This design was run with a modified .lib file in place of the original IHP SG13G2 PDK's. Gate delays, capacitances and power were changed (see the excerpt below), so these are not the results of the original IHP SG13G2. The PDK's .lef, .gds and wire RC files are unchanged.

File: src/rtl/uart_pkg.sv
// Shared UART transmit types, frame constants and a width helper.
package uart_pkg;

    typedef enum logic [1:0] {
        IDLE,
        START,
        DATA,
        STOP
    } uart_tx_state_t;

    localparam int UART_DATA_BITS  = 8;
    localparam int UART_FRAME_BITS = 10;

    // Bits needed to index 0..value-1; never returns less than 1.
    function automatic int clog2(input int value);
        int w;
        w = 1;
        while ((1 << w) < value) begin
            w++;
        end
        return w;
    endfunction

endpackage

File: src/rtl/uart_tx_shifter.sv
// Serialises one byte as 8N1: START, 8 data bits LSB first, STOP.
// Latency: txd falls at the edge that samples start; frame lasts 10*BAUD_DIV cycles.
// Backpressure: start is honoured only in IDLE; busy covers START through STOP.
module uart_tx_shifter
    import uart_pkg::*;
#(
    parameter int BAUD_DIV = 108
) (
    input  logic                      osc_clk,
    input  logic                      osc_reset,
    input  logic                      start,
    input  logic [UART_DATA_BITS-1:0] data,
    output logic                      busy,
    output logic                      done,
    output logic                      txd
);

    localparam int CW = clog2(BAUD_DIV);
    localparam int IW = clog2(UART_FRAME_BITS - 2);
    localparam logic [CW-1:0] BAUD_LOAD = CW'(BAUD_DIV - 1);
    localparam logic [IW-1:0] LAST_IDX  = IW'(UART_DATA_BITS - 1);

    uart_tx_state_t            state_q, state_d;
    logic [CW-1:0]             cnt_q, cnt_d;
    logic [IW-1:0]             idx_q, idx_d;
    logic [UART_DATA_BITS-1:0] shreg_q, shreg_d;
    logic                      txd_q, txd_d;
    logic                      bit_end;

    assign bit_end = (cnt_q == '0);
    assign busy    = (state_q != IDLE);
    assign done    = (state_q == STOP) && bit_end;
    assign txd     = txd_q;

    always_ff @(posedge osc_clk) begin
        if (osc_reset) begin
            state_q <= IDLE;
            cnt_q   <= '0;
            idx_q   <= '0;
            shreg_q <= '0;
            txd_q   <= 1'b1;
        end else begin
            state_q <= state_d;
            cnt_q   <= cnt_d;
            idx_q   <= idx_d;
            shreg_q <= shreg_d;
            txd_q   <= txd_d;
        end
    end

    // txd is registered, so each branch sets the level for the next bit slot.
    always_comb begin
        state_d = state_q;
        cnt_d   = cnt_q;
        idx_d   = idx_q;
        shreg_d = shreg_q;
        txd_d   = txd_q;
        case (state_q)
            IDLE: begin
                txd_d = 1'b1;
                if (start) begin
                    state_d = START;
                    cnt_d   = BAUD_LOAD;
                    shreg_d = data;
                    txd_d   = 1'b0;
                end
            end
            START: begin
                if (bit_end) begin
                    state_d = DATA;
                    cnt_d   = BAUD_LOAD;
                    idx_d   = '0;
                    txd_d   = shreg_q[0];
                end else begin
                    cnt_d = cnt_q - 1'b1;
                end
            end
            DATA: begin
                if (bit_end) begin
                    cnt_d = BAUD_LOAD;
                    if (idx_q == LAST_IDX) begin
                        state_d = STOP;
                        txd_d   = 1'b1;
                    end else begin
                        idx_d = idx_q + 1'b1;
                        txd_d = shreg_q[idx_q + 1'b1];
                    end
                end else begin
                    cnt_d = cnt_q - 1'b1;
                end
            end
            STOP: begin
                if (bit_end) begin
                    state_d = IDLE;
                end else begin
                    cnt_d = cnt_q - 1'b1;
                end
            end
            default: begin
                state_d = IDLE;
                txd_d   = 1'b1;
            end
        endcase
    end

endmodule

File: src/rtl/uart_tx_arbiter.sv
// Round-robin arbiter with packet locking in front of a single 8N1 transmitter.
// Latency: byte accepted in cycle N drives the start bit from N+1; one IDLE cycle between frames.
// Backpressure: req_ready is a one-cycle strobe, only while the transmitter is idle.
module uart_tx_arbiter
    import uart_pkg::*;
#(
    parameter int NR_REQ       = 3,
    parameter int BAUD_DIV     = 108,
    parameter int LOCK_TIMEOUT = 4096
) (
    input  logic                      osc_clk,
    input  logic                      osc_reset,
    input  logic [NR_REQ-1:0]         req_valid,
    input  logic [8*NR_REQ-1:0]       req_data,
    input  logic [NR_REQ-1:0]         req_last,
    output logic [NR_REQ-1:0]         req_ready,
    output logic                      uart_txd,
    output logic                      busy,
    output logic [clog2(NR_REQ)-1:0]  grant_id,
    output logic                      locked
);

    localparam int GW = clog2(NR_REQ);
    localparam int TW = clog2(LOCK_TIMEOUT);
    localparam logic [GW-1:0] LAST_REQ = GW'(NR_REQ - 1);
    localparam logic [TW-1:0] TO_LAST  = TW'(LOCK_TIMEOUT - 1);

    logic [GW-1:0] rr_ptr;
    logic [GW-1:0] win;
    logic [TW-1:0] lock_cnt;
    logic [7:0]    win_data;
    logic          have;
    logic          accept;
    logic          tx_done;
    logic          lock_wait;
    logic          timeout_fire;

    function automatic logic [GW-1:0] next_idx(input logic [GW-1:0] i);
        return (i == LAST_REQ) ? '0 : i + 1'b1;
    endfunction

    // While locked only the current grantee is eligible; otherwise first valid from rr_ptr.
    always_comb begin
        int j;
        j    = 0;
        win  = grant_id;
        have = 1'b0;
        if (locked) begin
            have = req_valid[grant_id];
        end else begin
            for (int k = 0; k < NR_REQ; k++) begin
                j = int'(rr_ptr) + k;
                if (j >= NR_REQ) begin
                    j = j - NR_REQ;
                end
                if (!have && req_valid[j]) begin
                    have = 1'b1;
                    win  = GW'(j);
                end
            end
        end
    end

    assign accept       = have && !busy && !osc_reset;
    assign win_data     = req_data[8*win +: 8];
    assign lock_wait    = !busy && locked && !req_valid[grant_id];
    assign timeout_fire = (LOCK_TIMEOUT != 0) && lock_wait && (lock_cnt == TO_LAST);

    always_comb begin
        req_ready = '0;
        if (accept) begin
            req_ready[win] = 1'b1;
        end
    end

    always_ff @(posedge osc_clk) begin
        if (osc_reset) begin
            grant_id <= '0;
            locked   <= 1'b0;
            rr_ptr   <= '0;
            lock_cnt <= '0;
        end else begin
            if (accept) begin
                grant_id <= win;
                locked   <= !req_last[win];
                if (req_last[win]) begin
                    rr_ptr <= next_idx(win);
                end
            end else if (timeout_fire) begin
                locked <= 1'b0;
                rr_ptr <= next_idx(grant_id);
            end
            // The idle window restarts at each accept and each frame end.
            if (accept || timeout_fire || tx_done) begin
                lock_cnt <= '0;
            end else if (lock_wait) begin
                lock_cnt <= lock_cnt + 1'b1;
            end
        end
    end

    uart_tx_shifter #(
        .BAUD_DIV (BAUD_DIV)
    ) u_shifter (
        .osc_clk   (osc_clk),
        .osc_reset (osc_reset),
        .start     (accept),
        .data      (win_data),
        .busy      (busy),
        .done      (tx_done),
        .txd       (uart_txd)
    );

endmodule

File: config.mk
export PLATFORM = ihp-sg13g2
export DESIGN_NAME = uart_tx_arbiter
export DESIGN_NICKNAME = d
export VERILOG_FILES = /design/src/rtl/uart_pkg.sv /design/src/rtl/uart_tx_shifter.sv /design/src/rtl/uart_tx_arbiter.sv
export SDC_FILE = /design/constraint.sdc
export NUM_CORES = 1
export LEC_CHECK = 0
export BUFFER_PORTS_ARGS = -buffer_cell sg13g2_buf_2
export CAP_MARGIN = 20
export CORE_ASPECT_RATIO = 0.8
export CORE_MARGIN = 35
export CORE_UTILIZATION = 55
export DETAILED_ROUTE_END_ITERATION = 12
export LIB_FILES = /design/modified/sg13g2_stdcell_typ_1p20V_25C.lib
export PLACE_DENSITY = 0.8
export SLEW_MARGIN = 20
export SYNTH_ARGS = -nofsm -noshare
export SYNTH_HDL_FRONTEND = slang
export SYNTH_HIERARCHICAL = 1
export SYNTH_SLANG_ARGS = --single-unit
File: constraint.sdc
create_clock -name osc_clk -period 3.1 [get_ports osc_clk]
set_input_delay 0.155 -clock osc_clk [delete_from_list [all_inputs] [get_ports osc_clk]]
set_output_delay 0.155 -clock osc_clk [all_outputs]
set_load 0.02 [all_outputs]
File: ihp-sg13g2_excerpts/config.mk
# From ihp-sg13g2/config.mk (excerpt)
# The design's config.mk overrides what is set with ?=.
export DONT_USE_CELLS += \
sg13g2_lgcp_1 \
sg13g2_sighold \
sg13g2_slgcp_1 \
sg13g2_dfrbp_2
export CORE_MARGIN ?= 17.5
export PLACE_DENSITY ?= 0.65
export MIN_ROUTING_LAYER    ?= Metal2
export MAX_ROUTING_LAYER    ?= Metal5
File: ihp-sg13g2_excerpts/tech.lef
# From ihp-sg13g2/lef/sg13g2_tech.lef (excerpt)
LAYER Metal1
  TYPE ROUTING ;
  DIRECTION HORIZONTAL ;
  PITCH 0.42 ;
  WIDTH 0.16 ;
END Metal1
LAYER Metal2
  TYPE ROUTING ;
  DIRECTION VERTICAL ;
  PITCH 0.48 ;
  WIDTH 0.20 ;
END Metal2
LAYER Metal3
  TYPE ROUTING ;
  DIRECTION HORIZONTAL ;
  PITCH 0.42 ;
  WIDTH 0.20 ;
END Metal3
LAYER Metal4
  TYPE ROUTING ;
  DIRECTION VERTICAL ;
  PITCH 0.48 ;
  WIDTH 0.20 ;
END Metal4
LAYER Metal5
  TYPE ROUTING ;
  DIRECTION HORIZONTAL ;
  PITCH 0.42 ;
  WIDTH 0.20 ;
END Metal5
# From ihp-sg13g2/lef/sg13g2_stdcell.lef (excerpt)
SITE CoreSite
  CLASS CORE ;
  SIZE 0.48 BY 3.78 ;
END CoreSite
File: ihp-sg13g2_excerpts/setRC.tcl
# From ihp-sg13g2/setRC.tcl (excerpt)
# kohm/um and pF/um, for estimates until the routed wires are extracted.
set_layer_rc -layer Metal2 -resistance 2.53519E-03 -capacitance 1.69121E-04
set_layer_rc -layer Metal3 -resistance 1.54329E-03 -capacitance 1.82832E-04
set_layer_rc -layer Metal4 -resistance 6.31424E-04 -capacitance 1.66454E-04
set_layer_rc -layer Metal5 -resistance 6.84051E-04 -capacitance 8.57431E-05
set_wire_rc -signal -resistance 2.07259E-03 -capacitance 1.73072E-04
set_wire_rc -clock -resistance 2.48603E-03 -capacitance 1.44812E-04
File: ihp-sg13g2_excerpts/modified/cells.lib
/* modified .lib (not the original values) */
/* An excerpt, not the whole library; the values are the modified ones that the flow read. It holds,
   for a selection of cell families, the type with the most total area after synthesis of the first
   run. It also covers part of the worst setup path after synthesis of the first run. Delay tables
   are given for some arcs of that path, cut to the rows and columns near its slews and loads. Where
   several tables fit an arc's edges, the slowest sets its delay; tables that set no delay on this
   path are left out. The other tables are samples, cut to their first index points. Everything else
   is left out. */
/* /design/modified/sg13g2_stdcell_typ_1p20V_25C.lib (modified) */
library (sg13g2_stdcell_typ_1p20V_25C) {
  delay_model : table_lookup;
  capacitive_load_unit (1,pf);
  leakage_power_unit : "1pW";
  time_unit : "1ns";
  voltage_unit : "1V";
  nom_voltage : 1.2;
  power_lut_template (POWER_7x7ds1) {
    variable_1 : input_transition_time;
    variable_2 : total_output_net_capacitance;
  }
  lu_table_template (TIMING_DELAY_7x7ds1) {
    variable_1 : input_net_transition;
    variable_2 : total_output_net_capacitance;
  }
  power_lut_template (passive_POWER_7x1ds1) {
    variable_1 : input_transition_time;
  }
  cell (sg13g2_a21oi_1) {
    area : 9.072;
    cell_leakage_power : 182.018;
    pin (Y) {
      direction : "output";
      function : "!((A1*A2)+B1)";
      internal_power () {
        related_pin : "B1";
        rise_power (POWER_7x7ds1) {
          index_1 ("0.0186, 0.0966");
          index_2 ("0.001, 0.0234");
          values ( \
            "0.0030426, 0.00364966", \
            "0.00296195, 0.00331201" \
          );
        }
      }
    }
    pin (A1) {
      direction : "input";
      capacitance : 0.00259197;
    }
    pin (A2) {
      direction : "input";
      capacitance : 0.00262256;
    }
    pin (B1) {
      direction : "input";
      capacitance : 0.00247533;
    }
  }
  cell (sg13g2_a22oi_1) {
    area : 10.8486;
    pin (Y) {
      direction : "output";
      function : "!((A1*A2)+(B1*B2))";
      timing () {
        related_pin : "A1";
        timing_sense : negative_unate;
        timing_type : combinational;
        when : "(A2 * B1)";
        cell_rise (TIMING_DELAY_7x7ds1) {
          index_1 ("0.0186, 0.0966");
          index_2 ("0.001, 0.0234");
          values ( \
            "0.0367712, 0.126174", \
            "0.055779, 0.148822" \
          );
        }
      }
    }
    pin (A1) {
      direction : "input";
      capacitance : 0.0026691;
    }
    pin (A2) {
      direction : "input";
      capacitance : 0.00266229;
    }
    pin (B1) {
      direction : "input";
      capacitance : 0.00261257;
    }
    pin (B2) {
      direction : "input";
      capacitance : 0.00259324;
    }
  }
  cell (sg13g2_and2_1) {
    area : 9.072;
    cell_leakage_power : 134.858;
    pin (X) {
      direction : "output";
      function : "(A*B)";
      timing () {
        related_pin : "B";
        timing_sense : positive_unate;
        timing_type : combinational;
        cell_rise (TIMING_DELAY_7x7ds1) {
          index_1 ("0.0186, 0.0966, 0.174");
          index_2 ("0.001, 0.0234, 0.039");
          values ( \
            "0.0786595, 0.155075, 0.20346", \
            "0.112978, 0.19027, 0.238717", \
            "0.136375, 0.214996, 0.263506" \
          );
        }
      }
    }
    pin (A) {
      direction : "input";
      capacitance : 0.00195777;
    }
    pin (B) {
      direction : "input";
      capacitance : 0.00195281;
    }
  }
  cell (sg13g2_buf_1) {
    area : 7.2576;
    pin (X) {
      direction : "output";
      function : "A";
      timing () {
        related_pin : "A";
        timing_sense : positive_unate;
        timing_type : combinational;
        cell_fall (TIMING_DELAY_7x7ds1) {
          index_1 ("0.0186, 0.0966, 0.174");
          index_2 ("0.0234, 0.039");
          values ( \
            "0.0852339, 0.112791", \
            "0.112287, 0.139897", \
            "0.129137, 0.156832" \
          );
        }
      }
    }
    pin (A) {
      direction : "input";
      capacitance : 0.00151647;
    }
  }
  cell (sg13g2_buf_8) {
    area : 23.5872;
    cell_leakage_power : 748.105;
    pin (X) {
      direction : "output";
      function : "A";
    }
    pin (A) {
      direction : "input";
      capacitance : 0.00573907;
    }
  }
  cell (sg13g2_dfrbpq_1) {
    area : 48.9888;
    cell_leakage_power : 893.403;
    pin (Q) {
      direction : "output";
      function : "IQ";
      timing () {
        related_pin : "CLK";
        timing_sense : non_unate;
        timing_type : rising_edge;
        cell_fall (TIMING_DELAY_7x7ds1) {
          index_1 ("0.0186, 0.0966");
          index_2 ("0.001, 0.0234");
          values ( \
            "0.149656, 0.202844", \
            "0.186137, 0.239447" \
          );
        }
      }
    }
    pin (CLK) {
      direction : "input";
      capacitance : 0.00185569;
      internal_power () {
        rise_power (passive_POWER_7x1ds1) {
          index_1 ("0.0186, 0.0966");
          values ( \
            "0.00806416, 0.00778216" \
          );
        }
      }
    }
    pin (D) {
      direction : "input";
      capacitance : 0.000951145;
    }
    pin (RESET_B) {
      direction : "input";
      capacitance : 0.00340806;
    }
    ff (IQ,IQN) {
      clear : "RESET_B'";
      clocked_on : "CLK";
      next_state : "D";
    }
  }
  cell (sg13g2_inv_1) {
    area : 5.4432;
    cell_leakage_power : 85.6844;
    pin (Y) {
      direction : "output";
      function : "!(A)";
      timing () {
        related_pin : "A";
        timing_sense : negative_unate;
        timing_type : combinational;
        cell_fall (TIMING_DELAY_7x7ds1) {
          index_1 ("0.0186, 0.0966");
          index_2 ("0.001, 0.0234, 0.039, 0.0648");
          values ( \
            "0.0218722, 0.079363, 0.117269, 0.179879", \
            "0.0436526, 0.129635, 0.17103, 0.235026" \
          );
        }
      }
    }
    pin (A) {
      direction : "input";
      capacitance : 0.00197854;
    }
  }
  cell (sg13g2_mux2_1) {
    area : 18.144;
    cell_leakage_power : 421.24;
    pin (X) {
      direction : "output";
      function : "(!S*A0)+(S*A1)";
      timing () {
        related_pin : "A0";
        timing_sense : positive_unate;
        timing_type : combinational;
        cell_rise (TIMING_DELAY_7x7ds1) {
          index_1 ("0.0186, 0.0966");
          index_2 ("0.001, 0.0234");
          values ( \
            "0.0738744, 0.139909", \
            "0.107082, 0.173428" \
          );
        }
      }
      internal_power () {
        related_pin : "S";
        rise_power (POWER_7x7ds1) {
          index_1 ("0.0186, 0.0966");
          index_2 ("0.001, 0.0234, 0.039");
          values ( \
            "0.0112552, 0.0117271, 0.0117612", \
            "0.0111419, 0.0115899, 0.0116624" \
          );
        }
      }
    }
    pin (A0) {
      direction : "input";
      capacitance : 0.00194638;
    }
    pin (A1) {
      direction : "input";
      capacitance : 0.00201923;
    }
    pin (S) {
      direction : "input";
      capacitance : 0.00353522;
    }
  }
  cell (sg13g2_nand2_1) {
    area : 7.2576;
    cell_leakage_power : 124.306;
    pin (Y) {
      direction : "output";
      function : "!(A*B)";
      timing () {
        related_pin : "A";
        timing_sense : negative_unate;
        timing_type : combinational;
        cell_rise (TIMING_DELAY_7x7ds1) {
          index_1 ("0.0186, 0.0966, 0.174");
          index_2 ("0.001, 0.0234");
          values ( \
            "0.0188559, 0.072094", \
            "0.0362756, 0.107496", \
            "0.0449688, 0.135546" \
          );
        }
      }
    }
    pin (A) {
      direction : "input";
      capacitance : 0.00196243;
    }
    pin (B) {
      direction : "input";
      capacitance : 0.00202512;
    }
  }
  cell (sg13g2_nor2_1) {
    area : 7.2576;
    cell_leakage_power : 92.0451;
    pin (Y) {
      direction : "output";
      function : "!(A+B)";
    }
    pin (A) {
      direction : "input";
      capacitance : 0.00304068;
    }
    pin (B) {
      direction : "input";
      capacitance : 0.00291906;
    }
  }
  cell (sg13g2_nor2_2) {
    area : 10.8864;
    pin (Y) {
      direction : "output";
      function : "!(A+B)";
      timing () {
        related_pin : "B";
        timing_sense : negative_unate;
        timing_type : combinational;
        cell_rise (TIMING_DELAY_7x7ds1) {
          index_1 ("0.0186, 0.0966");
          index_2 ("0.001, 0.0234, 0.039");
          values ( \
            "0.0192578, 0.0615767, 0.0898845", \
            "0.0319826, 0.08261, 0.111553" \
          );
        }
      }
    }
    pin (A) {
      direction : "input";
      capacitance : 0.00580332;
    }
    pin (B) {
      direction : "input";
      capacitance : 0.00560432;
    }
  }
  cell (sg13g2_o21ai_1) {
    area : 9.072;
    cell_leakage_power : 145.636;
    pin (Y) {
      direction : "output";
      function : "!((A1+A2)*B1)";
      timing () {
        related_pin : "A1";
        timing_sense : negative_unate;
        timing_type : combinational;
        cell_rise (TIMING_DELAY_7x7ds1) {
          index_1 ("0.0186, 0.0966");
          index_2 ("0.001, 0.0234");
          values ( \
            "0.0421101, 0.140885", \
            "0.0600694, 0.1613" \
          );
        }
      }
    }
    pin (A1) {
      direction : "input";
      capacitance : 0.00343898;
    }
    pin (A2) {
      direction : "input";
      capacitance : 0.00340741;
    }
    pin (B1) {
      direction : "input";
      capacitance : 0.00327382;
    }
  }
  cell (sg13g2_or3_1) {
    area : 12.7008;
    cell_leakage_power : 156.061;
    pin (X) {
      direction : "output";
      function : "(A+B+C)";
    }
    pin (A) {
      direction : "input";
      capacitance : 0.00241263;
    }
    pin (B) {
      direction : "input";
      capacitance : 0.0023507;
    }
    pin (C) {
      direction : "input";
      capacitance : 0.00223486;
    }
  }
  cell (sg13g2_or4_1) {
    area : 14.5152;
    pin (X) {
      direction : "output";
      function : "(A+B+C+D)";
      timing () {
        related_pin : "B";
        timing_sense : positive_unate;
        timing_type : combinational;
        cell_fall (TIMING_DELAY_7x7ds1) {
          index_1 ("0.0966, 0.174");
          index_2 ("0.001, 0.0234");
          values ( \
            "0.199537, 0.283143", \
            "0.218551, 0.302743" \
          );
        }
      }
    }
    pin (A) {
      direction : "input";
      capacitance : 0.0024067;
    }
    pin (B) {
      direction : "input";
      capacitance : 0.00232235;
    }
    pin (C) {
      direction : "input";
      capacitance : 0.00229188;
    }
    pin (D) {
      direction : "input";
      capacitance : 0.00221553;
    }
  }
  cell (sg13g2_tiehi) {
    area : 7.2576;
    cell_leakage_power : 114.39;
    pin (L_HI) {
      direction : "output";
      function : "1";
    }
  }
  cell (sg13g2_xnor2_1) {
    area : 14.5152;
    cell_leakage_power : 257.092;
    pin (Y) {
      direction : "output";
      function : "!(A^B)";
      timing () {
        related_pin : "A";
        timing_sense : non_unate;
        timing_type : combinational;
        cell_rise (TIMING_DELAY_7x7ds1) {
          index_1 ("0.0186, 0.0966, 0.174");
          index_2 ("0.001, 0.0234");
          values ( \
            "0.0522203, 0.178958", \
            "0.0786603, 0.20984", \
            "0.0950853, 0.236512" \
          );
        }
      }
    }
    pin (A) {
      direction : "input";
      capacitance : 0.00573423;
    }
    pin (B) {
      direction : "input";
      capacitance : 0.00519008;
    }
  }
}
# results with the modified .lib
# Yosys cells after proc, flatten, opt, wreduce, memory -nomap -nowiden
# Index checks and enable logic that the tools add are counted.
# classes
add_sub_neg	10
magnitude_cmp	10
eq_ne	15
n_shift	1
n_mux	60
n_reduce_logical	31
# ops
operator	n
$mux 32	6
$lt 32x4->1 const B	3
$mux 2	14
$shiftx 24x6->8	1
$mux 1	22
$mux 7	3
$pmux 7 s3	1
$add 12x1->12 const B	1
$eq 12x12->1 const B	1
$mux 3	4
$bmux 1 s2	5
$ne 2x1->1 const B	5
$logic_and 1x1->1	9
$eq 2x2->1 const B	4
$pmux 2 s4	1
$sub 3x2->4 const B	2
$logic_not 7->1	1
$sub 7x1->7 const B	1
$ge 3x2->1 const B	2
$logic_not 1->1	6
$lt 2x3->1 const B	2
$ne 2x2->1 const B	3
$pmux 3 s2	1
$reduce_and 2->1	3
21 further kinds	26
# word_totals
register_bits	38
inputBits	32
elab_cells	136

# Depth between registers and ports, before layout
# Gate-level depths: netlist of the first run.
# depth
ltp_word	21
ltp_mapped	11

# Modules after synthesis
# The synthesis of the first run kept the hierarchy.
# by_module_without_submodules
mod	n_inst	cells_per_inst	area_each_um2	seq_area_each_um2
uart_tx_arbiter	1	150	2220.5	832.8
uart_tx_shifter	1	147	2144.4	1028.8

# Worst setup path after synthesis of the first run
# No wires, ideal clock.
# synth_path
path_kind	reg2reg
startpoint	register u_shifter.state_q[0]
endpoint	register u_shifter.cnt_q[0]
setup_ns	0.113
arrival_time_ns	1.131
setup_slack_ns	1.857
stages_incl_launch_ff	11
n_path_buf	2
synth_period_minus_slack_ns	1.243
cell_sequence	dfrbpq_1 > buf_1 > nor2_2 > inv_1 > or4_1 > buf_8 > inv_4 > inv_1 > a22oi_1 > mux2_1 > and2_1
# synth_via
elab_chain_cells	6
# synth_lines
item	line	source
from (decl)	uart_tx_shifter.sv:23	uart_tx_state_t state_q, state_d;
from (signal assigned)	uart_tx_shifter.sv:43	state_q <= state_d;
$reduce_bool 2->1	uart_tx_shifter.sv:31	assign busy = (state_q != IDLE);
net busy	uart_tx_arbiter.sv:18	output logic busy,
$logic_not 1->1	uart_tx_arbiter.sv:64	assign accept = have && !busy && !osc_reset;
$logic_and 1x1->1 (2 in a row)	uart_tx_arbiter.sv:64	
net accept	uart_tx_arbiter.sv:33	logic accept;
$ne 2x2->1 (no line)	n/a	
$reduce_and 2->1 (no line)	n/a	
to (signal assigned)	uart_tx_shifter.sv:44	cnt_q <= cnt_d;
to (decl)	uart_tx_shifter.sv:24	logic [CW-1:0] cnt_q, cnt_d;
# The timed path passes the listed nets, and every way through them passes these cells.
# A chain may end at the register's enable or synchronous reset.

# Worst setup path in the final report of the first run
# layout_path
startpoint	register grant_id[1]
endpoint	register lock_cnt[4]
# layout_via
elab_chain_cells	8
# layout_lines
item	line	source
from (decl)	uart_tx_arbiter.sv:19	output logic [clog2(NR_REQ)-1:0] grant_id,
from (signal assigned)	uart_tx_arbiter.sv:84	grant_id <= win;
$bmux 1 s2 (*)	uart_tx_arbiter.sv:49, uart_tx_arbiter.sv:66	
$mux 1 (not written as such) (*)	uart_tx_arbiter.sv:49, uart_tx_arbiter.sv:66	
$mux 1 / $logic_not 1->1 (equally long branches)	uart_tx_arbiter.sv:48, uart_tx_arbiter.sv:66	
$logic_and 1x1->1, on equally long branches	uart_tx_arbiter.sv:64, uart_tx_arbiter.sv:66	
$logic_and 1x1->1, on equally long branches	uart_tx_arbiter.sv:64, uart_tx_arbiter.sv:67	
$logic_or 1x1->1 (2 in a row)	uart_tx_arbiter.sv:94	if (accept || timeout_fire || tx_done) begin
$reduce_or 2->1 (no line)	n/a	
to (signal assigned)	uart_tx_arbiter.sv:97	lock_cnt <= lock_cnt + 1'b1;
to (decl)	uart_tx_arbiter.sv:30	logic [TW-1:0] lock_cnt;
# Mark *: on every way between the ends. The rest lies on a longest branch, timed or not. The select of a mux whose other input is x is not followed.

# Cells and area after synthesis of the first run, for the excerpt's cell types
# synth_cell_usage
cell_type	n	area_um2
dfrbpq_1	38	1861.6
a21oi_1	33	299.4
mux2_1	15	272.2
nand2_1	33	239.5
o21ai_1	21	190.5
nor2_1	24	174.2
inv_1	27	147.0
a22oi_1	13	141.0
nor2_2	9	98.0
buf_8	4	94.3
xnor2_1	6	87.1
buf_1	10	72.6
and2_1	6	54.4
or3_1	2	25.4
or4_1	1	14.5
tiehi	2	14.5
types not in the excerpt (15)	53	578.8
all cells	297	4365.0

# Worst setup path after synthesis of the first run, arc by arc
# No wires, ideal clock.
# synth_path_start
path_kind	reg2reg
launch_clock_arrival_ns	0.0000
# synth_path_arcs
cell_type	arc	edge_in_out	input_slew_ns	load_cap_pF	cell_delay_ns
dfrbpq_1	CLK to Q	rise to fall	0.0000	0.0015	0.1421
buf_1	A to X	fall to fall	0.0154	0.0278	0.0919
nor2_2	B to Y	fall to rise	0.0734	0.0195	0.0680
inv_1	A to Y	rise to fall	0.0641	0.0482	0.1713
or4_1	B to X	fall to fall	0.1689	0.0056	0.2347
buf_8	A to X	fall to fall	0.0493	0.0209	0.0669
inv_4	A to Y	fall to rise	0.0193	0.0148	0.0297
inv_1	A to Y	rise to fall	0.0252	0.0135	0.0571
a22oi_1	A1 to Y	fall to rise	0.0524	0.0100	0.0816
mux2_1	A0 to X	rise to rise	0.0838	0.0020	0.1046
and2_1	B to X	rise to rise	0.0285	0.0009	0.0828
# synth_path_end
arrival_time_ns	1.1308
required_ns	2.9874
setup_slack_ns	1.8566

# results with the modified .lib
==> results of run 1 <==
-- cell families after synthesis --
family | Yosys count | synth area share [%]
AO/OA/AOI/OAI | 72 | 16.0
XOR/XNOR | 12 | 3.99
buffers and inverters | 43 | 7.65
flip-flops | 38 | 42.6
multiplexers | 15 | 6.24
other | 2 | 0.333
AND/OR/NAND/NOR | 115 | 23.2
-- worst reg2reg max path, stage by stage, from the launching register on --
cell and delay [ns]:
dfrbpq_1 0.22, mux2_1 0.17, a221oi_1 0.22, or4_1 0.22
nand2_2 0.08, or3_1 0.21, buf_1 0.15, nor2_1 0.05
-- layer usage --
| layer | share of wire (%) | global-route usage, % | routed length, µm |
|---|---|---|---|
| Metal2 | 50 | 11.0 | 4120 |
| Metal3 | 46 | 7.06 | 3770 |
| Metal4 | 3.6 | 0.141 | 292 |
| Metal5 | 0 | 0 | 0 |
-- registers in the layout, indices dropped and copies added, names as in the netlist --
register	flops
u_shifter/cnt_q	7
u_shifter/idx_q	3
lock_cnt	12
grant_id	2
u_shifter/shreg_q	8
u_shifter/state_q	2
locked	1
u_shifter/txd	1
rr_ptr	2
-- power by group through the flow --
stage               registers (µW)  logic, µW  clock network, µW
global placement               608        399                  0
CTS                            605        409                180
finish                         606        411                172
global route                   612        456                199
floorplan                      598        329                  0
detailed placement             610        407                  0
-- placed cells by master (no fill, tap or decap), types with 6 or more instances in the layout --
| cell type | synthesis | routed |
|---|---|---|
| buf_2 | 1 | 39 |
| dfrbpq_1 | 38 | 38 |
| tiehi | 2 | 38 |
| a21oi_1 | 33 | 33 |
| nand2_1 | 33 | 33 |
| inv_1 | 27 | 29 |
| nor2_1 | 24 | 24 |
| o21ai_1 | 21 | 21 |
| mux2_1 | 15 | 15 |
| a22oi_1 | 13 | 13 |
| nand3_1 | 13 | 13 |
| buf_1 | 10 | 11 |
| nor2_2 | 9 | 9 |
| buf_4 | 0 | 9 |
| nor2b_1 | 6 | 6 |
| and2_1 | 6 | 6 |
| nor3_1 | 6 | 6 |
| xor2_1 | 6 | 6 |
| xnor2_1 | 6 | 6 |
-- final cells by class --
type,count,area share [%]
flip-flops and latches,38,37.0
multi-input cells,214,42.9
tie cells,38,5.49
clock inverters,2,0.217
repair buffers,50,8.63
inverters,28,3.14
clock buffers,9,2.60
-- metrics by stage --
step                      std cells  util (%)  cell area, µm²
after floorplan                 333         -            4630
after global placement          368      65.0            4880
after detailed placement        368      65.0            4880
after CTS                       379      66.9            5030
after global routing            379      66.9            5030
final                           379      66.9            5030
-- worst max path at each step --
stage,to,depth (start not counted),from
final,lock_cnt[4]$_SDFFE_PP0P_,7,grant_id[1]$_SDFFE_PP0P_
after global routing,lock_cnt[3]$_SDFFE_PP0P_,7,grant_id[1]$_SDFFE_PP0P_
after CTS,lock_cnt[4]$_SDFFE_PP0P_,7,grant_id[1]$_SDFFE_PP0P_
after detailed placement,lock_cnt[4]$_SDFFE_PP0P_,7,grant_id[1]$_SDFFE_PP0P_
after global placement,lock_cnt[5]$_SDFFE_PP0P_,7,grant_id[1]$_SDFFE_PP0P_
after floorplan,u_shifter/cnt_q[0]$_SDFFE_PP0P_,10,u_shifter/state_q[0]$_SDFFE_PP0P_
==> results.yml, run 1 <==
run_status:
  status: "finished, final reports clean"
critical_path:
  rrSetupSlack_ns: 1.66
  cp_data_arrival_time_ns: 1.48
  cp-end-kind: "flop"
  r2r_end: "lock_cnt[4]$_SDFFE_PP0P_"
  critPathKind: "flop to flop"
  cpLargestDelayFamily: "simple AND/OR/NAND/NOR gates"
  slowest_delay_ns: 0.22
  crit_slowest_cell: "dfrbpq_1"
  reg2reg_depth: 7
  required_ns: 3.15
  cp_max_fo: 7
  r2r_start: "grant_id[1]$_SDFFE_PP0P_"
  cp-start-kind: "flop"
  path_buf_inv: 1
  crit_chain: "mux2_1 > a221oi_1 > or4_1 > nand2_2 > or3_1 > buf_1 > nor2_1"
power_and_ir_drop:
  clock_power_share_pct: 14.5
  comb_power_share_pct: 34.5
  sw_frac_of_total_pct: 30.8
  peakVddDrop_v: 0.00267
  p_per_area_mw_per_mm2: 237
  p_int_uw: 822
  total_leakage_power_uw: 0.312
  power.total_uw: 1190
  pwr-share-seq_pct: 51.0
  p_sw_uw: 367
sta:
  drv_slew: 0
  fin_ws_ns: 1.66
  worstMarginPinSlew_ns: 0.233
  finalCritPeriodShare_pct: 46.3
  relSlewSlack_pct: 90.7
  finalSetupViolCount: 0
  hold_viol: 0
  fin_skew_ns: 0.00303
  fmax_mhz: 697
  holdWs_ns: 0.128
  drv_fanout: 0
  final.min_clock_period_ns: 1.44
  tns_ns: 0
  rsz0062_at_grt: "false"
die:
  initial_core_util_pct: 58.1
  die_h_um: 150
  die_width_um: 170
  num_rows: 20
  fp.dieArea_mm2: 0.0254
  ios: 40
  coreArea_mm2: 0.00751
  n_tap_cell: 0
detailed_routing:
  drtPass1Iterations: 4
  vias: 2147
  drc: 0
  antenna_left: 0
  wl_per_cell_um: 21.6
  totalWireLength_um: 8180
  avgViaCountPerCell: 5.66
  drt_iter0_drc: 133
grt:
  grt_pass1_wl_um: 13000
  grt_pass1_vias: 2129
  antenna_found_initial: 0
  grt_start_max_net_pins: 9
  grt_overflow_total: 0
  grt_usage_pct: 4.44
worst_hold_path:
  holdPathStages: 2
  holdPathEnd: "u_shifter/idx_q[0]$_SDFFE_PP0P_"
  min_from: "osc_reset"
  min_path_type: "primary input to flop"
clock_network:
  cts_buffers: 9
  cts_tree: "done"
  clock_latency_ns: 0.16
  cts.clk_slew.worst_paths_ns: 0.03
  cts_setup_buffers: 0
  cts_root_buf: "buf_4"
  cts.htree.levels: 3
  clock_path_buffers: 2
  cts_resized: 0
  postCtsHoldBufs: 0
  numClockSinks: 38
logic_synthesis:
  ys.flop_type: "dfrbpq_1"
  syn_area_mm2: 0.00437
  syn_inst: 297
  synth_common_cells: "dfrbpq_1, a21oi_1, nand2_1, inv_1, nor2_1"
  yosysMostFrequentCell: "dfrbpq_1"
  synth_top_area_share_pct: 42.6
  ys_seq_area_share_pct: 42.6
  synth_area_leaders: "dfrbpq_1, a21oi_1, mux2_1, nand2_1, o21ai_1"
  syn_area_per_cell_um2: 14.7
  synth_area_leader_cell: "dfrbpq_1"
  ys_ff_latch: 38
  ys_types: 31
  ys_warn_count: 4
cells_and_area:
  layout.area.seq_mm2: 0.00186
  antenna_cells: 0
  multi_input_area_mm2: 0.00216
  layout.nets: 411
  area_delta_synth_final_pct: 15.1
  drive_gt1_share_pct: 16.4
  nFillCells: 401
placement:
  io_buffers: 39
  dpl_worst_slack_ns: 1.70
  dp_hpwl_um: 6730
  gp_routability_congestion: 0.568
flow_run:
  cap_viol_max_count: 0
(Power assumes the default switching activity.)
==> inputs of run 2 (changes only) <==
--- a/config.mk
+++ b/config.mk
@@ -5,6 +5,7 @@
 export SDC_FILE = /design/constraint.sdc
 export NUM_CORES = 1
 export LEC_CHECK = 0
+export ABC_AREA = 1
 export BUFFER_PORTS_ARGS = -buffer_cell sg13g2_buf_2
 export CAP_MARGIN = 20
 export CORE_ASPECT_RATIO = 0.8
@@ -12,7 +13,7 @@
 export CORE_UTILIZATION = 55
 export DETAILED_ROUTE_END_ITERATION = 12
 export LIB_FILES = /design/modified/sg13g2_stdcell_typ_1p20V_25C.lib
-export PLACE_DENSITY = 0.8
+export PLACE_DENSITY = 0.79
 export SLEW_MARGIN = 20
 export SYNTH_ARGS = -nofsm -noshare
 export SYNTH_HDL_FRONTEND = slang
==> constraint.sdc (replaced) <==
create_clock -name osc_clk -period 1.45 [get_ports osc_clk]
set_input_delay 0.0725 -clock osc_clk [delete_from_list [all_inputs] [get_ports osc_clk]]
set_output_delay 0.0725 -clock osc_clk [all_outputs]
set_load 0.02 [all_outputs]
# results with the modified .lib
==> run 2 against run 1 <==
Compared with the run above: sequential share of layout area decreased by 1.8 points; area after synthesis increased by 3.7%; total power increased to 3.3 times the previous value; clock power increased by 110%; critical path depth increased by 4; non-clock buffer count decreased by 3; die area increased by 2.0%; first-iteration DRC count increased by 14%; synthesized cell count increased by 21%; largest power group is now combinational cells; wire length increased by 5.2%.
==> results.yml, run 2 <==
die:
  ios: 40
  n_tap_cell: 0
  num_rows: 20
  die_width_um: 171
  die_h_um: 151
  fp.dieArea_mm2: 0.0259
  initial_core_util_pct: 59.1
  coreArea_mm2: 0.00766
sta:
  tns_ns: 0
  holdWs_ns: 0.0445
  finalSetupViolCount: 0
  finalCritPeriodShare_pct: 89.1
  drv_fanout: 0
  fin_skew_ns: 0.00527
  relSlewSlack_pct: 91.3
  hold_viol: 0
  worstMarginPinSlew_ns: 0.219
  rsz0062_at_grt: "false"
  drv_slew: 0
  final.min_clock_period_ns: 1.29
  fmax_mhz: 774
clock_network:
  postCtsHoldBufs: 0
  clock_path_buffers: 2
  cts_buffers: 9
  cts.htree.levels: 3
  cts_resized: 0
  cts_root_buf: "buf_4"
  numClockSinks: 38
  cts_tree: "done"
  clock_latency_ns: 0.16
  cts.clk_slew.worst_paths_ns: 0.03
  cts_setup_buffers: 0
logic_synthesis:
  ys_ff_latch: 38
  synth_area_leader_cell: "dfrbpq_1"
  syn_area_per_cell_um2: 12.6
  yosysMostFrequentCell: "nor2_1"
  synth_area_leaders: "dfrbpq_1, nor2_1, inv_1, nor3_1, a21oi_1"
  synth_common_cells: "nor2_1, inv_1, dfrbpq_1, nand2_1, nor3_1"
  ys_warn_count: 4
  synth_top_area_share_pct: 41.1
  syn_area_mm2: 0.00453
  syn_inst: 358
  ys_types: 29
  ys_seq_area_share_pct: 41.1
  ys.flop_type: "dfrbpq_1"
critical_path:
  path_buf_inv: 3
  cp_max_fo: 8
  required_ns: 1.38
  crit_chain: "inv_4 > nand2_2 > nand2_2 > nor2_1 > nor2_2 > nand2_1 > nor3_1 > nor4_2 > inv_1 > nor2_1 > buf_2"
  reg2reg_depth: 12
  cpLargestDelayFamily: "simple AND/OR/NAND/NOR gates"
  rrSetupSlack_ns: 0.17
  cp-start-kind: "flop"
  cp_data_arrival_time_ns: 1.22
  cp.depth: 11
  r2r_end: "u_shifter/shreg_q[3]$_SDFFE_PP0P_"
  r2r_start: "rr_ptr[0]$_SDFFE_PP0P_"
  slowest_delay_ns: 0.21
  critPathKind: "flop to primary output"
  cp-end-kind: "primary output"
  crit_slowest_cell: "dfrbpq_1"
power_and_ir_drop:
  p_per_area_mw_per_mm2: 738
  peakVddDrop_v: 0.0196
  total_leakage_power_uw: 0.289
placement:
  gp_routability_congestion: 0.479
  io_buffers: 39
  post-place-cells: 435
  dp_hpwl_um: 7250
worst_hold_path:
  holdPathEnd: "u_shifter/idx_q[2]$_SDFFE_PP0P_"
  min_path_type: "primary input to flop"
  min_from: "osc_reset"
  holdPathStages: 2
cells_and_area:
  layout.nets: 478
  largest_reg_flops: 12
  multi_input_area_mm2: 0.00224
  layout_common_cells: "nor2_1, inv_1, buf_2"
  instances_no_fill: 446
  drive_gt1_share_pct: 18.4
  antenna_cells: 0
  top_regs: "lock_cnt x12, u_shifter/shreg_q x8, u_shifter/cnt_q x7"
  regMostFlops: "lock_cnt"
  mostFrequentLayoutCell: "nor2_1"
  nFillCells: 426
  layout.area.seq_mm2: 0.00186
  area_delta_synth_final_pct: 16.7
detailed_routing:
  drc: 0
  totalWireLength_um: 8600
  drt_iter0_drc: 151
  vias: 2349
  wl_per_cell_um: 19.3
  drtPass1Iterations: 4
  avgViaCountPerCell: 5.27
  antenna_left: 0
grt:
  grt_usage_pct: 4.65
  grt_start_max_net_pins: 9
  grt_pass1_wl_um: 13700
  antenna_found_initial: 0
  grt_overflow_total: 0
  grt_pass1_vias: 2381
run_status:
  status: "finished, final reports clean"
flow_run:
  cap_viol_max_count: 0
run 2: changes by cell type after synthesis, moves of 7 or more:
cell / delta
nor3_1: +21
nor2b_1: +10
nor2_1: +53
a21oi_1: -7
mux2_1: -15
inv_1: +25
run 2: worst register-to-register path: stages (launching register included):
cell	delay (ns)
dfrbpq_1	0.21
inv_4	0.05
nand2_2	0.05
nand2_2	0.07
nor2_1	0.05
nor2_2	0.03
nand2_1	0.04
nor3_1	0.03
nor4_2	0.18
nand2_1	0.19
buf_1	0.10
buf_1	0.10
a21oi_1	0.06
run 2: area by class of cell:
cell class              count  share of cell area (%)
multi-input cells         253                    42.3
clock inverters             2                   0.206
flip-flops and latches     38                    35.3
tie cells                  38                    5.22
repair buffers             47                    7.84
inverters                  59                    6.67
clock buffers               9                    2.47
run 2: stage by stage:
stage	utilization, %	instance area (µm²)	setup slack [ns]	total power [µW]
after floorplan	-	4790	0.400	3060
after global placement	67.1	5140	0.199	3480
after detailed placement	67.1	5140	0.183	3530
after CTS	69.0	5280	0.152	3910
after global routing	69.0	5280	0.00898	4250
final	69.0	5280	0.158	3900
run 2: cell families (layout without fill, tap and decap cells):
group           after synthesis  after routing  synth area share [%]
buf+inv                      65            117                  9.14
other cells                   2             38                 0.321
flops                        38             38                  41.1
xor+xnor                      1              1                 0.321
simple gates                188            188                  35.6
compound gates               64             64                  13.5
run 2: report_power, final:
| part | internal, µW | switching [µW] |
|---|---|---|
| sequential | 1320 | 124 |
| combinational | 802 | 1280 |
| clock | 179 | 188 |
| total | 2300 | 1590 |
run 2: layer usage:
layer   share of wire (%)  vias up  GRT usage [%]  routed length [µm]
Metal1                  -     1316              -                   -
Metal2                 60     1003           12.1                5200
Metal3                 38       30           7.06                3290
Metal4                1.3        0              0                 113
Metal5                  0        -              0                   0
run 2: worst max path at each step:
stage	to	startpoint	slack (ns)
2_1_floorplan	rr_ptr[1]$_SDFFE_PP0P_	grant_id[1]$_SDFFE_PP0P_	0.40
3_3_place_gp	u_shifter/shreg_q[6]$_SDFFE_PP0P_	rr_ptr[0]$_SDFFE_PP0P_	0.20
3_5_place_dp	u_shifter/shreg_q[3]$_SDFFE_PP0P_	rr_ptr[0]$_SDFFE_PP0P_	0.18
4_1_cts	req_ready[1]	rr_ptr[0]$_SDFFE_PP0P_	0.15
5_1_grt	req_ready[1]	rr_ptr[1]$_SDFFE_PP0P_	0.009
6_report	req_ready[1]	rr_ptr[0]$_SDFFE_PP0P_	0.16
==> inputs of run 3 (changes only) <==
==> constraint.sdc (replaced) <==
create_clock -name osc_clk -period 1.45 [get_ports osc_clk]
set_input_delay 0.3625 -clock osc_clk [delete_from_list [all_inputs] [get_ports osc_clk]]
set_output_delay 0.3625 -clock osc_clk [all_outputs]
set_load 0.02 [all_outputs]
# results with the modified .lib
==> run 3 against run 2 <==
Compared with the run above: final area grew 3.1%; sequential power hardly changed; clock-buffer cell count is the same; hold slack better by 0.21 ns; clock power hardly changed; critical path depth grew 2; die area stayed put; critical endpoint is now req_ready[0].
==> results.yml, run 3 (same netlist as run 2, synthesis figures left out) <==
detailed_routing:
  wl_per_cell_um: 19.3
  vias: 2446
  drt_iter0_drc: 151
  drc: 0
  antenna_left: 0
  avgViaCountPerCell: 5.31
  totalWireLength_um: 8910
  drtPass1Iterations: 5
die:
  fp.dieArea_mm2: 0.0259
  initial_core_util_pct: 59.1
  die_h_um: 151
  coreArea_mm2: 0.00766
  num_rows: 20
  n_tap_cell: 0
  die_width_um: 171
  ios: 40
sta:
  final.min_clock_period_ns: 1.39
  drv_slew: 0
  hold_viol: 0
  relSlewSlack_pct: 93.1
  worstMarginPinSlew_ns: 0.173
  drv_fanout: 0
  fmax_mhz: 721
  finalSetupViolCount: 0
  finalCritPeriodShare_pct: 95.7
  fin_skew_ns: 0.00446
clock_network:
  clock_latency_ns: 0.16
  postCtsHoldBufs: 0
  clock_path_buffers: 2
  numClockSinks: 38
  cts_buffers: 9
  cts.htree.levels: 3
  cts_root_buf: "buf_4"
  cts_tree: "done"
  cts.clk_slew.worst_paths_ns: 0.03
cells_and_area:
  instances_no_fill: 461
  antenna_cells: 0
  nFillCells: 407
  layout_common_cells: "nor2_1, inv_1, buf_2"
  largest_reg_flops: 12
  area_delta_synth_final_pct: 20.3
  post-route-cell-area_mm2: 0.00544
  layout.nets: 493
  mostFrequentLayoutCell: "nor2_1"
  top_regs: "lock_cnt x12, u_shifter/shreg_q x8, u_shifter/cnt_q x7"
  regMostFlops: "lock_cnt"
  drive_gt1_share_pct: 21.3
placement:
  io_buffers: 39
  place_area_mm2: 0.00519
  gp_routability_congestion: 0.480
  dp_hpwl_um: 7260
  post-place-cells: 443
critical_path:
  required_ns: 1.09
  r2r_start: "rr_ptr[0]$_SDFFE_PP0P_"
  cp-start-kind: "flop"
  crit_start: "rr_ptr[0]$_SDFFE_PP0P_"
  cp_data_arrival_time_ns: 1.02
  cp-end-kind: "primary output"
  critPathKind: "flop to primary output"
  cp_max_fo: 6
grt:
  antenna_found_initial: 0
  grt_pass1_wl_um: 14000
  grt_pass1_vias: 2398
  grt_overflow_total: 0
  grt_usage_pct: 4.77
  grt_start_max_net_pins: 9
worst_hold_path:
  min_path_type: "flop to flop"
  min_from: "lock_cnt[4]$_SDFFE_PP0P_"
run_status:
  status: "finished, final reports clean"
flow_run:
  cap_viol_max_count: 0
power_and_ir_drop:
  p_per_area_mw_per_mm2: 744
  total_leakage_power_uw: 0.274
  peakVddDrop_v: 0.0110
run 3: cell types whose count changed in the layout (fill, tap and decap cells not counted), moves of 2 or more:
cell      change
dfrbpq_1      -3
dfrbpq_2      +3
nor2_1        -2
buf_1        +14
nor2_2        +2
inv_1         -5
inv_2         +4
nand2_1       -4
nand2_2       +4
run 3: what timing repair did:
item | 4_1_cts | 5_1_grt
setup endpoints to repair | 2 | 3
gates resized for setup | 2 | 16
endpoints found under the hold margin | 0 | 0
pin swaps | 2 | 5
setup buffers | 0 | 7
run 3: critical path, cell delays in order, from the launching register on:
cell and delay, ns:
dfrbpq_2 0.19, inv_4 0.03, nand2_2 0.05, nand2_2 0.06, o21ai_1 0.08, buf_2 0.08
nor2b_1 0.05, nand2_1 0.04, nand2_2 0.03, o21ai_1 0.06, nor2_2 0.05, nand2_2 0.04
inv_2 0.03, buf_4 0.07
run 3: path summary, 6_finish.rpt:
| check | endpoint | slack (ns) | depth (start not counted) |
|---|---|---|---|
| setup / recovery | req_ready[0] | 0.06 | 13 |
| setup reg to reg | u_shifter/shreg_q[5]$_SDFFE_PP0P_ | 0.25 | 16 |
| hold / removal | lock_cnt[4]$_SDFFE_PP0P_ | 0.25 | 2 |
| hold reg to reg | lock_cnt[4]$_SDFFE_PP0P_ | 0.25 | 2 |
run 3: layout make-up:
class                   count  area (µm²)  share of cell area [%]
flip-flops and latches     38        1870                    34.3
clock buffers               9         131                    2.40
repair buffers             62         530                    9.73
tie cells                  38         276                    5.07
inverters                  59         365                    6.70
clock inverters             2        10.9                   0.200
multi-input cells         253        2260                    41.6
run 3: power by group:
part           switching, µW  total (µW)  internal [µW]
Clock                    188         366            178
Combinational           1340        2230            888
Sequential               124        1450           1330
Total                   1660        4050           2390
run 3: routing by layer:
layer | track usage, % | routed length [µm] | share of wire, % | vias up
Metal1 | - | - | - | 1341
Metal2 | 12.8 | 5230 | 59 | 1036
Metal3 | 6.94 | 3350 | 38 | 67
Metal4 | 0.0350 | 329 | 3.7 | 2
Metal5 | 0 | 2 | 0.022 | -
run 3: stage by stage:
| step | hold slack (ns) | setup slack, ns | util (%) | total power [µW] | setup TNS [ns] |
|---|---|---|---|---|---|
| after floorplan | 0.228 | 0.101 | - | 3060 | 0 |
| after detailed placement | 0.242 | 0.0368 | 67.8 | 3570 | 0 |
| after CTS | 0.250 | 0.0130 | 69.7 | 3950 | 0 |
| after global placement | 0.237 | 0.0656 | 67.8 | 3520 | 0 |
| after global routing | 0.257 | -0.0414 | 71.1 | 4420 | -0.0845 |
| final | 0.249 | 0.0625 | 71.1 | 4050 | 0 |
